$ cat config.mk
export PLATFORM = asap7
export DESIGN_NAME = l_class_oc_fifop_flat
export DESIGN_NICKNAME = d
export VERILOG_FILES = /design/src/rtl/l_class_oc_fifop_pkg.sv /design/src/rtl/l_class_oc_fifop_if.sv /design/src/rtl/l_class_oc_fifop_storage.sv /design/src/rtl/l_class_oc_fifop.sv /design/src/flat_wrapper.sv
export SDC_FILE = /design/constraint.sdc
export NUM_CORES = 1
export LEC_CHECK = 0
export BUFFER_PORTS_ARGS = -buffer_cell BUFx2_ASAP7_75t_R
export CAP_MARGIN = 20
export CELL_PAD_IN_SITES_DETAIL_PLACEMENT = 0
export CELL_PAD_IN_SITES_GLOBAL_PLACEMENT = 1
export CORE_MARGIN = 1
export CORE_UTILIZATION = 50
export CORNER = WC
export CTS_BUF_LIST = BUFx4_ASAP7_75t_R BUFx8_ASAP7_75t_R
export DETAILED_ROUTE_END_ITERATION = 10
export GPL_TIMING_DRIVEN = 1
export PLACE_DENSITY = 0.95
export SYNTH_ARGS = -nofsm -noshare
export SYNTH_HDL_FRONTEND = slang
export SYNTH_SLANG_ARGS = --single-unit
$ cat constraint.sdc
# times in ps, capacitances in fF
create_clock -name CLK -period 820 [get_ports CLK]
set_input_delay 123 -clock CLK [delete_from_list [all_inputs] [get_ports CLK]]
set_output_delay 123 -clock CLK [all_outputs]
set_load 1 [all_outputs]
$ cat src/rtl/l_class_oc_fifop_pkg.sv
// Shared sizing helpers and parameter legality checks for the guarded-method FIFO family.
package l_fifo_pkg;

  function automatic int ptr_width(input int depth);
    return $clog2(depth);
  endfunction

  // Occupancy needs one extra bit so that DEPTH itself is representable.
  function automatic int count_width(input int depth);
    return $clog2(depth) + 1;
  endfunction

  function automatic bit depth_ok(input int depth);
    return (depth >= 2) && ((depth & (depth - 1)) == 0);
  endfunction

  function automatic bit afull_ok(input int depth, input int afull_level);
    return (afull_level >= 1) && (afull_level <= depth);
  endfunction

endpackage

$ cat src/rtl/l_class_oc_fifop_if.sv
// Guarded-method bundle: enq/deq/first/clear plus occupancy status.
// Handshake: a method fires on a rising edge only when its __ENA and __RDY are both high;
// __ENA without __RDY has no effect. in_clear__ENA is always ready.
interface l_class_oc_fifop_if #(
  parameter int WIDTH = 32,
  parameter int CW    = 3
);
  logic             in_enq__ENA;
  logic [WIDTH-1:0] in_enq_v;
  logic             in_enq__RDY;
  logic             out_deq__ENA;
  logic             out_deq__RDY;
  logic [WIDTH-1:0] out_first;
  logic             out_first__RDY;
  logic             in_clear__ENA;
  logic [CW-1:0]    out_count;
  logic             out_afull;

  modport master (
    output in_enq__ENA, in_enq_v, out_deq__ENA, in_clear__ENA,
    input  in_enq__RDY, out_deq__RDY, out_first, out_first__RDY, out_count, out_afull
  );

  modport slave (
    input  in_enq__ENA, in_enq_v, out_deq__ENA, in_clear__ENA,
    output in_enq__RDY, out_deq__RDY, out_first, out_first__RDY, out_count, out_afull
  );
endinterface

$ cat src/rtl/l_class_oc_fifop_storage.sv
// DEPTH x WIDTH register array: one synchronous write port, one combinational read port.
module l_fifo_storage #(
  parameter int WIDTH = 32,
  parameter int DEPTH = 4,
  parameter int AW    = 2
) (
  input  logic             clk_i,
  input  logic             we_i,
  input  logic [AW-1:0]    waddr_i,
  input  logic [WIDTH-1:0] wdata_i,
  input  logic [AW-1:0]    raddr_i,
  output logic [WIDTH-1:0] rdata_o
);

  logic [WIDTH-1:0] mem_q [DEPTH];

  // Contents are deliberately not reset; validity is tracked by the owner's count.
  always_ff @(posedge clk_i) begin
    if (we_i) mem_q[waddr_i] <= wdata_i;
  end

  assign rdata_o = mem_q[raddr_i];

endmodule

$ cat src/rtl/l_class_oc_fifop.sv
// Circular-buffer FIFO behind guarded enq/deq/first methods, with count, almost-full,
// synchronous clear and an optional pipelined enq-while-full mode.
module l_class_oc_fifop
  import l_fifo_pkg::*;
#(
  parameter int WIDTH       = 32,
  parameter int DEPTH       = 4,
  parameter bit PIPELINED   = 1'b0,
  parameter int AFULL_LEVEL = DEPTH - 1
) (
  input  logic                CLK,
  input  logic                RST,
  l_class_oc_fifop_if.slave   bus
);

  localparam int PW = ptr_width(DEPTH);
  localparam int CW = count_width(DEPTH);
  localparam logic [CW-1:0] FULL_CNT  = CW'(DEPTH);
  localparam logic [CW-1:0] AFULL_CNT = CW'(AFULL_LEVEL);

  if (!depth_ok(DEPTH)) begin : g_bad_depth
    $error("l_class_oc_fifop: DEPTH must be a power of two >= 2");
  end
  if (!afull_ok(DEPTH, AFULL_LEVEL)) begin : g_bad_afull
    $error("l_class_oc_fifop: AFULL_LEVEL must lie in 1..DEPTH");
  end

  logic [PW-1:0] rd_ptr_q, rd_ptr_d;
  logic [PW-1:0] wr_ptr_q, wr_ptr_d;
  logic [CW-1:0] count_q, count_d;

  logic not_empty, not_full, enq_rdy, enq_fire, deq_fire, clear;
  logic [WIDTH-1:0] head_data;

  assign not_empty = (count_q != '0);
  assign not_full  = (count_q != FULL_CNT);

  // In pipelined mode a full FIFO can still accept when the consumer dequeues this
  // cycle; deq is always ready when full, so ENA alone is sufficient.
  assign enq_rdy  = not_full | (PIPELINED & bus.out_deq__ENA);
  assign enq_fire = bus.in_enq__ENA & enq_rdy;
  assign deq_fire = bus.out_deq__ENA & not_empty;
  assign clear    = bus.in_clear__ENA;

  always_comb begin
    rd_ptr_d = rd_ptr_q;
    wr_ptr_d = wr_ptr_q;
    count_d  = count_q;
    if (enq_fire) wr_ptr_d = wr_ptr_q + PW'(1);
    if (deq_fire) rd_ptr_d = rd_ptr_q + PW'(1);
    unique case ({enq_fire, deq_fire})
      2'b10:   count_d = count_q + CW'(1);
      2'b01:   count_d = count_q - CW'(1);
      default: count_d = count_q;
    endcase
    // Clear wins over any same-cycle method fire.
    if (clear) begin
      rd_ptr_d = '0;
      wr_ptr_d = '0;
      count_d  = '0;
    end
  end

  always_ff @(posedge CLK or posedge RST) begin
    if (RST) begin
      rd_ptr_q <= '0;
      wr_ptr_q <= '0;
      count_q  <= '0;
    end else begin
      rd_ptr_q <= rd_ptr_d;
      wr_ptr_q <= wr_ptr_d;
      count_q  <= count_d;
    end
  end

  l_fifo_storage #(
    .WIDTH (WIDTH),
    .DEPTH (DEPTH),
    .AW    (PW)
  ) u_storage (
    .clk_i   (CLK),
    .we_i    (enq_fire & ~clear),
    .waddr_i (wr_ptr_q),
    .wdata_i (bus.in_enq_v),
    .raddr_i (rd_ptr_q),
    .rdata_o (head_data)
  );

  assign bus.in_enq__RDY    = enq_rdy;
  assign bus.out_deq__RDY   = not_empty;
  assign bus.out_first__RDY = not_empty;
  assign bus.out_first      = head_data;
  assign bus.out_count      = count_q;
  assign bus.out_afull      = (count_q >= AFULL_CNT);

endmodule

$ cat src/flat_wrapper.sv
// flat-port wrapper written by rule: the top's interface ports become plain ports
module l_class_oc_fifop_flat import l_fifo_pkg::*;
#(
  parameter int WIDTH       = 32,
  parameter int DEPTH       = 4,
  parameter bit PIPELINED   = 1'b0,
  parameter int AFULL_LEVEL = DEPTH - 1
)
  (CLK, RST, bus_in_enq__ENA, bus_in_enq_v, bus_out_deq__ENA, bus_in_clear__ENA, bus_in_enq__RDY, bus_out_deq__RDY, bus_out_first, bus_out_first__RDY, bus_out_count, bus_out_afull);
  l_class_oc_fifop_if #(.WIDTH(WIDTH), .CW((3))) bus_i ();
  input  logic CLK;
  input  logic RST;
  input wire logic [$bits(bus_i.in_enq__ENA)-1:0] bus_in_enq__ENA;
  input wire logic [$bits(bus_i.in_enq_v)-1:0] bus_in_enq_v;
  input wire logic [$bits(bus_i.out_deq__ENA)-1:0] bus_out_deq__ENA;
  input wire logic [$bits(bus_i.in_clear__ENA)-1:0] bus_in_clear__ENA;
  output wire logic [$bits(bus_i.in_enq__RDY)-1:0] bus_in_enq__RDY;
  output wire logic [$bits(bus_i.out_deq__RDY)-1:0] bus_out_deq__RDY;
  output wire logic [$bits(bus_i.out_first)-1:0] bus_out_first;
  output wire logic [$bits(bus_i.out_first__RDY)-1:0] bus_out_first__RDY;
  output wire logic [$bits(bus_i.out_count)-1:0] bus_out_count;
  output wire logic [$bits(bus_i.out_afull)-1:0] bus_out_afull;
  assign bus_i.in_enq__ENA = bus_in_enq__ENA;
  assign bus_i.in_enq_v = bus_in_enq_v;
  assign bus_i.out_deq__ENA = bus_out_deq__ENA;
  assign bus_i.in_clear__ENA = bus_in_clear__ENA;
  assign bus_in_enq__RDY = bus_i.in_enq__RDY;
  assign bus_out_deq__RDY = bus_i.out_deq__RDY;
  assign bus_out_first = bus_i.out_first;
  assign bus_out_first__RDY = bus_i.out_first__RDY;
  assign bus_out_count = bus_i.out_count;
  assign bus_out_afull = bus_i.out_afull;
  l_class_oc_fifop #(.WIDTH(WIDTH), .DEPTH(DEPTH), .PIPELINED(PIPELINED), .AFULL_LEVEL(AFULL_LEVEL)) u_core (.CLK(CLK), .RST(RST), .bus(bus_i));
endmodule
---- Word-level counts from Yosys, hierarchy flattened ----
Memory sizes are Yosys's and may differ from the RTL's.
Index checks and enable logic that the tools add are counted.
operators by class
  add/subtract/negate cells ............... 4
  magnitude comparators ................... 1
  eq/ne operators ......................... 3
  muxes and demuxes ....................... 8
  bitwise logic cells ..................... 4
  reduce and logical (&&, ||, !) cells .... 4
operators with widths
  kind                   number
  $mux W2                4
  $pmux W3 S2            1
  $reduce_bool A3 Y1     2
  $add A2 B1 Y2 const B  2
  $reduce_bool A2 Y1     2
  $add A3 B1 Y3 const B  1
  $and A1 B1 Y1          3
  $ge A3 B2 Y1 const B   1
  $mux W3                1
  $ne A3 B3 Y1 const B   1
  $sub A3 B1 Y3 const B  1
  $eq A2 B1 Y1 const B   1
  $eq A2 B2 Y1 const B   1
  $mux W1                2
  $not A1 Y1             1
word-level totals
  flip-flop bits (word level) ............. 7
  memory bits (writable) .................. 128
  bits of input ports ..................... 37
  output and inout port bits .............. 39
  word-level logic and storage cells ...... 28
  memories ................................ 1
memories
  memory                  depth  bits a word  read ports  clocked after Yosys merged registers in  write ports  RTL line                        source
  u_core.u_storage.mem_q  4      32           1           0                                        1            l_class_oc_fifop_storage.sv:15  logic [WIDTH-1:0] mem_q [DEPTH];

---- Longest topological paths before layout ----
Gate-level depths: netlist of run 1.
  word-level depth ........................ 5
  mapped depth ............................ 7
  mapped depth without buffers ............ 4

---- Modules after synthesis ----
From an unflattened synthesis of run 1, not the netlist that was laid out.
unflattened totals
  cell total of the unflattened synthesis .. 769
  area, all modules ....................... 95.295 um^2
by module, submodules not included
  module            instances  cells each  area an instance (um^2)  sequential area each (um^2)
  l_fifo_storage    1          713         88.063                   37.325
  l_class_oc_fifop  1          56          7.232                    2.654

---- Least setup slack after synthesis of run 1 ----
OpenSTA, ideal clock, no wires.
  path kind ............................... register -> output
  from .................................... reg u_core.rd_ptr_q[0]
  to ...................................... out bus_out_first[19]
  data arrival time ....................... 311.7 ps
  required time ........................... 697.0 ps
  path slack .............................. 385.3 ps
  cell stages (with the launch flop) ...... 6
  buffers on the path ..................... 2
  cell sequence ........................... DFFASRHQNx1 -> BUFx2 -> BUFx2 -> NAND2x1 -> OA211x2 -> AO21x1
between the ends
  longest elaborated chain between the ends .. 1
RTL lines
  item                    RTL line                source
  start, declared         l_class_oc_fifop.sv:28  logic [PW-1:0] rd_ptr_q, rd_ptr_d;
  start signal, assigned  l_class_oc_fifop.sv:70  rd_ptr_q <= rd_ptr_d;
  $mem_v2 Z4 W32          --
  end, declared           flat_wrapper.sv:19      output wire logic [$bits(bus_i.out_first)-1:0] bus_out_first;
Every way passes these cells.

---- Worst setup path after layout of run 1 ----
  from .................................... reg u_core.rd_ptr_q[0]
  to ...................................... out bus_out_first[15]
Same word-level chain as after synthesis.

==> impl_metrics.tcl, run 1 <==
set metrics [dict create \
    outcome "finished clean" \
    grt_pass1_wl_um 2760 \
    arrival_ps 521 \
    initial_utilization_pct 51.1 \
    cts_sinks 135 \
    fin_tns_setup_ps 0 \
    p_per_area_nw_per_um2 5480 \
    drtAntennaViolNets 0 \
    grt_pass1_vias 6002 \
    routedLengthm2_um 673 \
    synth_comb_area_leader "compound AO/OA/AOI/OAI gates" \
    rsz0062_at_grt "no" \
    post-route-period-util_pct 78.6 \
    setup.worst_path.start "u_core.rd_ptr_q[0]" \
    hold-worst-slack_ps 27.0 \
    synth-xor-area-share_pct 0.509 \
    fmax_mhz 1550 \
    cp_max_fo 96 \
    wire_per_inst_um 1.89 \
    avgSynthCellArea_um2 0.124 \
    leakagePower_nw 1110 \
    start_kind "register" \
    worstReg2RegStart "u_core.bus.out_count[1]" \
    r2r_setup_slack_ps 286 \
    track_usage_pct 8.71 \
    r2r_cells 4 \
    cts_tree "built" \
    overflow 0 \
    wl_m3_um 851 \
    totalWireLength_um 1740 \
    syn_area_um2 94.6 \
    die_h_um 15.8 \
    fin_skew_ps 7.00 \
    drive_gt1_share_pct 33.6 \
    dieArea_um2 248 \
    netlist_instances 760 \
    gp_congestion 0.513 \
    n_antenna_cell 0 \
    clk_latency_ps 114 \
    die_x_um 15.8 \
    relSlewSlack_pct 8.94 \
    port-buffer-count 75 \
    min_period_ps 644 \
    cts_resized 0 \
    timing.rr.end "u_core.u_storage.mem_q[1][17]" \
    via_per_inst 6.99 \
    ir_drop_mv 1.64 \
    power_mw 0.562 \
    grt_max_degree 97 \
    synthAdderAreaFrac_pct 0 \
    critPathRequiredTime_ps 697 \
    setup.worst_path.class "register to output port" \
    dr.pass1.iters 4 \
    drv_cap 0 \
    area_growth_pct 8.40 \
    stdcell_count 919 \
    synth_compound_area_share_pct 28.9 \
    tightest_slew_ps 291 \
    cts_made_buffers 17 \
    cp-endpoint "bus_out_first[15]" \
    cts_setup_buffers 0 \
    h-tree-depth 4 \
    dpl.hpwl_um 1080 \
    end_kind "output port" \
    hold_class "input port to asynchronous set/reset pin" \
    num_vias 6427 \
    hold_viol 0 \
    cts-root-buf "BUFx4" \
    synth-simple-area-share_pct 17.2 \
    pre_cts_ws_ps 280 \
    dp.cells 887 \
    cts_buffer_depth 2 \
    ys_types 29 \
    core_um2 185 \
    pin_count 76 \
    final_area_um2 102 \
    yosysSeqAreaShare_pct 42.3 \
    fin_util_pct 55.4 \
    drc 0 \
    clk_pin_slew_ps 24 \
    place_area_um2 98.2 \
    yosys_register_bits 135 \
    route.m4.wl_um 148 \
    num_rows 50 \
    ys_warn_count 1 \
    cts_hold_buffers 0 \
    worst_slack_ps 176 \
    final_nets 843 \
    slew_viol_final 0 \
    setup_violations 0 \
    drt-initial-drc-count 109 \
]
-- worst max-delay path: stages (launching register included) --
cell and delay [ps]:
DFFASRHQNx1 93, BUFx6f 88, NAND2x1 29, OA211x2 65, AO21x1 36, BUFx2 32
-- cells in the mapped netlist --
cell / count / area (um2)
DFFHQNx1: 128 / 37.3
INVx1: 105 / 4.59
AO21x1: 86 / 7.52
OA21x2: 67 / 6.84
NAND2x1: 64 / 5.60
AO21x2: 44 / 4.49
BUFx2: 38 / 2.77
AND3x1: 37 / 3.24
OR3x1: 37 / 3.24
OA211x2: 35 / 4.08
AOI21x1: 34 / 3.97
NOR2x1: 33 / 2.89
BUFx6f: 12 / 1.75
BUFx3: 9 / 0.787
DFFASRHQNx1: 7 / 2.65
OAI21x1: 4 / 0.467
AND2x2: 3 / 0.262
BUFx4f: 3 / 0.350
NAND2x2: 3 / 0.437
XNOR2x2: 2 / 0.321
AND2x4: 1 / 0.146
AND4x1: 1 / 0.102
BUFx5: 1 / 0.117
INVx2: 1 / 0.0583
NOR3x1: 1 / 0.160
OR2x2: 1 / 0.0875
OR4x1: 1 / 0.102
TIEHIx1: 1 / 0.0437
XOR2x2: 1 / 0.160
-- how the worst min path moves through the flow --
stage / startpoint / end / slack, ps / depth (start not counted)
CTS: RST / u_core.bus.out_count[2] / 24 / 2
global placement: u_core.u_storage.mem_q[1][31] / u_core.u_storage.mem_q[1][31] / 97 / 2
detailed placement: u_core.u_storage.mem_q[1][30] / u_core.u_storage.mem_q[1][30] / 97 / 2
global route: RST / u_core.bus.out_count[0] / 20 / 2
finish: RST / u_core.bus.out_count[1] / 27 / 2
floorplan: u_core.u_storage.mem_q[1][29] / u_core.u_storage.mem_q[1][29] / 95 / 2
-- kinds of logic after synthesis --
| family | Yosys count |
|---|---|
| compound gates | 270 |
| xor+xnor | 3 |
| buf+inv | 169 |
| flops | 135 |
| other cells | 1 |
| simple gates | 182 |
-- final cells by class --
| cell class | instances | area, um2 |
|---|---|---|
| clock inverters | 12 | 0.933 |
| flip-flops and latches | 135 | 40.0 |
| fillers | 1011 | 82.7 |
| repair buffers | 84 | 6.24 |
| multi-input cells | 455 | 44.1 |
| clock buffers | 20 | 3.35 |
| tie cells | 7 | 0.306 |
| inverters | 106 | 4.67 |
| well taps | 100 | 2.92 |
-- layer usage --
layer	vias up	GRT usage, %	share of wire [%]
M1	2590	-	-
M2	3458	18.6	39
M3	313	17.9	49
M4	66	2.73	8.5
M5	0	3.09	3.7
M6	0	0	0
M7	-	0	0
-- power by group --
part	internal (mW)	leakage (nW)	total, mW	switching (mW)
combinational	0.103	625	0.171	0.0669
clock	0.0663	76.9	0.126	0.0593
sequential	0.235	411	0.265	0.0298
total	0.405	1110	0.562	0.156
-- flip-flops by register name, summed over array words and instances, names as in the netlist --
name,count
u_core.bus.out_count,3
u_core.rd_ptr_q,2
u_core.u_storage.mem_q,128
u_core.wr_ptr_q,2
-- cells in the final DEF, fill, tap and decap left out --
master and count:
DFFHQNx1 128, INVx1 104, AO21x1 86, BUFx2 82, OA21x2 67, NAND2x1 64
AO21x2 44, AND3x1 37, OR3x1 37, OA211x2 35, AOI21x1 34, NOR2x1 33
BUFx8 18, DFFASRHQNx1 7, TIEHIx1 7, INVx2 5, INVx3 5, OAI21x1 4
AND2x2 3, NAND2x2 3, INVx5 3, XNOR2x2 2, BUFx4 2, OR4x1 1
AND4x1 1, XOR2x2 1, OR2x2 1, NOR3x1 1, AND2x4 1, INVx4 1
BUFx5 1, BUFx6f 1
Note: power is estimated with default switching activity, not from simulation.
==> run 2: changes to the inputs <==
- ABC_AREA: not set -> 1
- CORE_UTILIZATION: 50 -> 44
- PLACE_DENSITY: 0.95 -> 0.9
- clock period: 820 -> 570 ps (I/O delays scaled with it)
==> run 2 against run 1 <==
Die area grew 5.3%. Clock power up 55%. Largest cell class unchanged. Combinational power grew 76%. Sequential share of layout area grew 1.3 points. Highest routed layer unchanged. Worst setup slack worse by 170 ps. Area after synthesis decreased by 6.7%.
==> impl_metrics.tcl, run 2 <==
set metrics [dict create \
    stdcell_count 844 \
    hold_viol 0 \
    timing.rr.end "u_core.u_storage.mem_q[2][8]" \
    drtAntennaViolNets 0 \
    start_kind "register" \
    n_fill_cell 1008 \
    pin_count 76 \
    async_flop_share_pct 5.19 \
    largest-register "u_core.u_storage.mem_q" \
    p_per_area_nw_per_um2 8940 \
    ys_types 21 \
    initial_utilization_pct 44.6 \
    core_um2 198 \
    worstHoldPathCells 2 \
    critPathMaxStageDelay_ps 117 \
    worstReg2RegStart "u_core.bus.out_count[0]" \
    final_nets 765 \
    drt-initial-drc-count 123 \
    cts-root-buf "BUFx4" \
    final_cell_mix "NAND2x1 (172), AO21x1 (132), OA21x2 (128), DFFHQNx1 (128), BUFx2 (79)" \
    num_vias 5951 \
    n_antenna_cell 0 \
    cp_max_fo 66 \
    num_rows 52 \
    crit_slowest_cell "DFFASRHQNx1" \
    setup.worst_path.start "u_core.rd_ptr_q[0]" \
    yosys_register_bits 135 \
    cts_tree "built" \
    setup_violations 0 \
    tightest_slew_ps 196 \
    cts_sinks 135 \
    grt_pass1_wl_um 2700 \
    min_period_ps 565 \
    cts_buffer_depth 2 \
    overflow 0 \
    largest_reg_flops 128 \
    arrival_ps 480 \
    worstHoldStart "bus_in_enq_v[0]" \
    cp_common_cell "AO21x1" \
    grt_max_degree 67 \
    layout_commonest_cell "NAND2x1" \
    yosys-top-cells-area "DFFHQNx1 (42%), NAND2x1 (17%), OA21x2 (15%)" \
    drc 0 \
    hold-worst-slack_ps 12.4 \
    rsz0062_at_grt "no" \
    fmax_mhz 1770 \
    via_per_inst 7.05 \
    dr.pass1.iters 3 \
    totalWireLength_um 1670 \
    drive_gt1_share_pct 34.7 \
    fin_skew_ps 7.40 \
    outcome "finished clean" \
    ir_drop_mv 2.39 \
    drv_cap 0 \
    port-buffer-count 75 \
    critPathRequiredTime_ps 485 \
    clk_latency_ps 115 \
    synth_top_area_share_pct 42.3 \
    worst_slack_ps 4.95 \
    pre_cts_ws_ps 96.3 \
    die_h_um 16.2 \
    setup.worst_path.class "register to output port" \
    hold_class "input port to register" \
    grt_pass1_vias 5791 \
    ys_top_cells_by_count "NAND2x1 (172), AO21x1 (132), DFFHQNx1 (128), OA21x2 (128), BUFx2 (26)" \
    yosysSeqAreaShare_pct 45.3 \
    syn_area_um2 88.2 \
    relSlewSlack_pct 38.8 \
    synth_area_leader_cell "DFFHQNx1" \
    post-route-period-util_pct 99.1 \
    ys.flop_type "DFFHQNx1" \
    clk_pin_slew_ps 25 \
    fin_tns_setup_ps 0 \
    leakagePower_nw 1150 \
    dieArea_um2 261 \
    end_kind "output port" \
    slew_viol_final 0 \
    area_growth_pct 12.3 \
    h-tree-depth 4 \
    track_usage_pct 7.96 \
    fin_util_pct 50.1 \
    ys_warn_count 1 \
    r2r_setup_slack_ps 82 \
    gp_congestion 0.536 \
    avgSynthCellArea_um2 0.133 \
    dpl.hpwl_um 1050 \
    synth_most_common_cell "NAND2x1" \
    r2r_cells 7 \
    dp.cells 811 \
    die_x_um 16.2 \
    crit_chain "BUFx6f -> AO21x1 -> AO21x1 -> NAND2x1 -> BUFx2" \
    wire_per_inst_um 1.98 \
    netlist_instances 663 \
    holdPathEnd "u_core.u_storage.mem_q[1][0]" \
    cts_made_buffers 17 \
]
run 2: cell count changes after synthesis, moves of 31 or more:
cell	before	now
NAND2x1	64	172
INVx1	105	11
OA21x2	67	128
AO21x1	86	132
AO21x2	44	0
OR3x1	37	1
OA211x2	35	0
AND3x1	37	6
run 2: cell type report:
type / instances / area, um2 / area share (%)
Tap cell: 104 / 3.03 / 3.06
Inverter: 12 / 0.612 / 0.618
Sequential cell: 135 / 40.0 / 40.3
Tie cell: 7 / 0.306 / 0.309
Clock buffer: 25 / 4.23 / 4.27
Timing Repair Buffer: 89 / 7.04 / 7.11
Clock inverter: 6 / 0.467 / 0.471
Multi-Input combinational cell: 466 / 43.4 / 43.8
run 2: per-layer routing:
layer  GRT usage [%]  wire [um]  vias to the layer above
M5              2.78         56                        0
M1                 -          -                     2341
M2              16.9        634                     3271
M6                 0          0                        0
M7                 0          0                        -
M3              16.5        842                      276
M4              2.72        141                       63
run 2: where the power goes:
group | internal (mW) | leakage (nW) | switching [mW] | total (mW)
clock | 0.115 | 86.3 | 0.0801 | 0.195
combinational | 0.173 | 628 | 0.128 | 0.301
sequential | 0.340 | 436 | 0.0487 | 0.389
run 2: metrics by stage:
| step | instance area, um2 | power, mW |
|---|---|---|
| floorplan | 88.5 | 0.640 |
| global placement | 94.2 | 0.693 |
| detailed placement | 94.2 | 0.698 |
| CTS | 99.0 | 0.889 |
| global route | 99.1 | 0.915 |
| finish | 99.1 | 0.886 |
run 2: worst max path at each step:
stage,to,depth (start not counted)
6_report,bus_out_first[20],5
5_1_grt,bus_out_first[22],5
4_1_cts,bus_out_first[22],5
3_5_place_dp,u_core.u_storage.mem_q[2][8],7
3_3_place_gp,u_core.u_storage.mem_q[2][8],7
2_1_floorplan,u_core.u_storage.mem_q[2][10],9
run 2: what timing repair did:
action                                 in CTS  in global routing
resized for setup                           1                  3
hold buffers                                2                  0
endpoints found under the hold margin       8                  0
setup endpoints to repair                   3                 32
pin swaps                                   0                  0
setup buffers                               0                  0
run 2: worst max-delay path: cells and delay by family (launching register included):
family | cells | cell delay [ps]
AOI/OAI and AO/OA | 2 | 91
DFF | 1 | 117
and+or+nand+nor | 1 | 23
buffers and inverters | 2 | 103
run 2: kinds of logic (layout without fill, tap and decap cells):
family                 count (synthesis)  in the layout  share of synthesized area [%]
buffers and inverters                 61            132                           5.44
other                                  1              7                         0.0496
AND/OR/NAND/NOR                      194            194                           19.7
AO/OA/AOI/OAI                        272            272                           29.5
flip-flops                           135            135                           45.3
==> run 3: changes to the inputs <==
- CTS_BUF_LIST: BUFx4_ASAP7_75t_R BUFx8_ASAP7_75t_R -> BUFx8_ASAP7_75t_R
==> run 3 against run 2 <==
Global-route usage barely moved. Routed wire length fell by 0.66%. Largest power group unchanged. Combinational power about the same. Sequential cell count unchanged. Clock-buffer cell count decreased by 1.
==> impl_metrics.tcl, run 3 (synthesis results as in run 2) <==
set metrics [dict create \
    initial_utilization_pct 44.6 \
    regArea_um2 40.0 \
    clk_latency_ps 89 \
    fin_skew_ps 5.34 \
    gp_congestion 0.536 \
    post-route-period-util_pct 97.4 \
    outcome "finished clean" \
    leakagePower_nw 1150 \
    arrival_ps 469 \
    h-tree-depth 4 \
    cts_buffer_depth 2 \
    final_nets 763 \
    clk_pin_slew_ps 21 \
    drv_cap 0 \
    layout_commonest_cell "NAND2x1" \
    num_rows 52 \
    slew_viol_final 0 \
    power_frac_seq_pct 44.0 \
    hold_class "input port to asynchronous set/reset pin" \
    cp_max_fo 66 \
    largest_reg_flops 128 \
    p_int_mw 0.628 \
    via_per_inst 7.04 \
    cts_tree "built" \
    critPathRequiredTime_ps 485 \
    port-buffer-count 75 \
    cts_resized 0 \
    power_mw 0.885 \
    clkPwrFrac_pct 22.0 \
    min_period_ps 555 \
    combPwrFrac_pct 34.0 \
    netSwitchingPower_mw 0.256 \
    cts_setup_buffers 0 \
    area_growth_pct 12.1 \
    drc 0 \
    fin_tns_setup_ps 0 \
    p_per_area_nw_per_um2 8950 \
    die_h_um 16.2 \
    drtAntennaViolNets 0 \
    ir_drop_mv 2.38 \
    grt_pass1_vias 5773 \
    num_vias 5924 \
    r2r_cells 7 \
    grt_pass1_wl_um 2690 \
    dpl.hpwl_um 1050 \
    grt_max_degree 67 \
    fmax_mhz 1800 \
    n_fill_cell 1011 \
    largest-register "u_core.u_storage.mem_q" \
    setup_violations 0 \
    multi_input_area_um2 43.4 \
    relSlewSlack_pct 27.7 \
    setup.worst_path.class "register to output port" \
    core_um2 198 \
    drive_gt1_share_pct 34.4 \
    pin_count 76 \
    totalWireLength_um 1660 \
    start_kind "register" \
    n_antenna_cell 0 \
    hold_viol 0 \
    final_cell_mix "NAND2x1 (172), AO21x1 (132), OA21x2 (128), DFFHQNx1 (128), BUFx2 (78)" \
    overflow 0 \
    drt-initial-drc-count 109 \
    cts_sinks 135 \
    die_x_um 16.2 \
    wire_per_inst_um 1.98 \
    cts_hold_buffers 0 \
    tightest_slew_ps 231 \
    track_usage_pct 7.92 \
    netSwitchingFraction_pct 28.9 \
    rsz0062_at_grt "no" \
    cts-root-buf "BUFx8" \
    end_kind "output port" \
    dr.pass1.iters 3 \
    cts_made_buffers 17 \
    dieArea_um2 261 \
]
## run 3: power groups by stage
| stage | Combinational [mW] | Sequential (mW) | Clock [mW] |
|---|---|---|---|
| after CTS | 0.304 | 0.389 | 0.196 |
| after detailed placement | 0.302 | 0.396 | 0 |
| after global routing | 0.317 | 0.393 | 0.203 |
| after floorplan | 0.252 | 0.389 | 0 |
| after global placement | 0.298 | 0.394 | 0 |
| final | 0.301 | 0.389 | 0.194 |
## run 3: layout make-up
class	count	area share (%)
clock buffers	24	4.25
clock inverters	7	0.516
inverters	12	0.604
multi-input cells	466	43.9
flip-flops and latches	135	40.4
well taps	104	3.07
tie cells	7	0.310
repair buffers	87	6.93
## run 3: routing by layer
layer | up-vias | GRT usage [%] | wire length [um]
M7 | - | 0 | 0
M6 | 0 | 0 | 0
M5 | 0 | 2.78 | 58
M4 | 64 | 2.72 | 138
M3 | 272 | 16.3 | 830
M2 | 3251 | 16.9 | 635
M1 | 2337 | - | -
## run 3: critical path, stage by stage, from the launching register on
cell and delay, ps:
DFFASRHQNx1 109, BUFx5 88, AO21x1 58, AO21x1 37, NAND2x1 23, BUFx2 31
## run 3: final timing paths
check	slack (ps)	end	from
max	15	bus_out_first[20]	u_core.rd_ptr_q[0]
min	16	u_core.bus.out_count[1]	RST
max reg2reg	87	u_core.u_storage.mem_q[2][8]	u_core.bus.out_count[0]
min reg2reg	96	u_core.u_storage.mem_q[3][6]	u_core.u_storage.mem_q[3][6]
max in group asynchronous	523	u_core.wr_ptr_q[1]	RST
min in group CLK	24	u_core.bus.out_count[1]	bus_in_clear__ENA
## run 3: per-stage QoR
stage | cells | hold slack, ps | area (um2) | utilization [%] | worst slack [ps]
2_1_floorplan | 669 | 77.5 | 88.5 | - | 166
6_report | 842 | 16.1 | 98.9 | 50.0 | 15.1
3_3_place_gp | 811 | 95.9 | 94.2 | 47.6 | 106
4_1_cts | 842 | 15.1 | 98.9 | 50.0 | 17.4
5_1_grt | 842 | 15.5 | 98.9 | 50.0 | 14.5
3_5_place_dp | 811 | 95.6 | 94.2 | 47.6 | 96.3
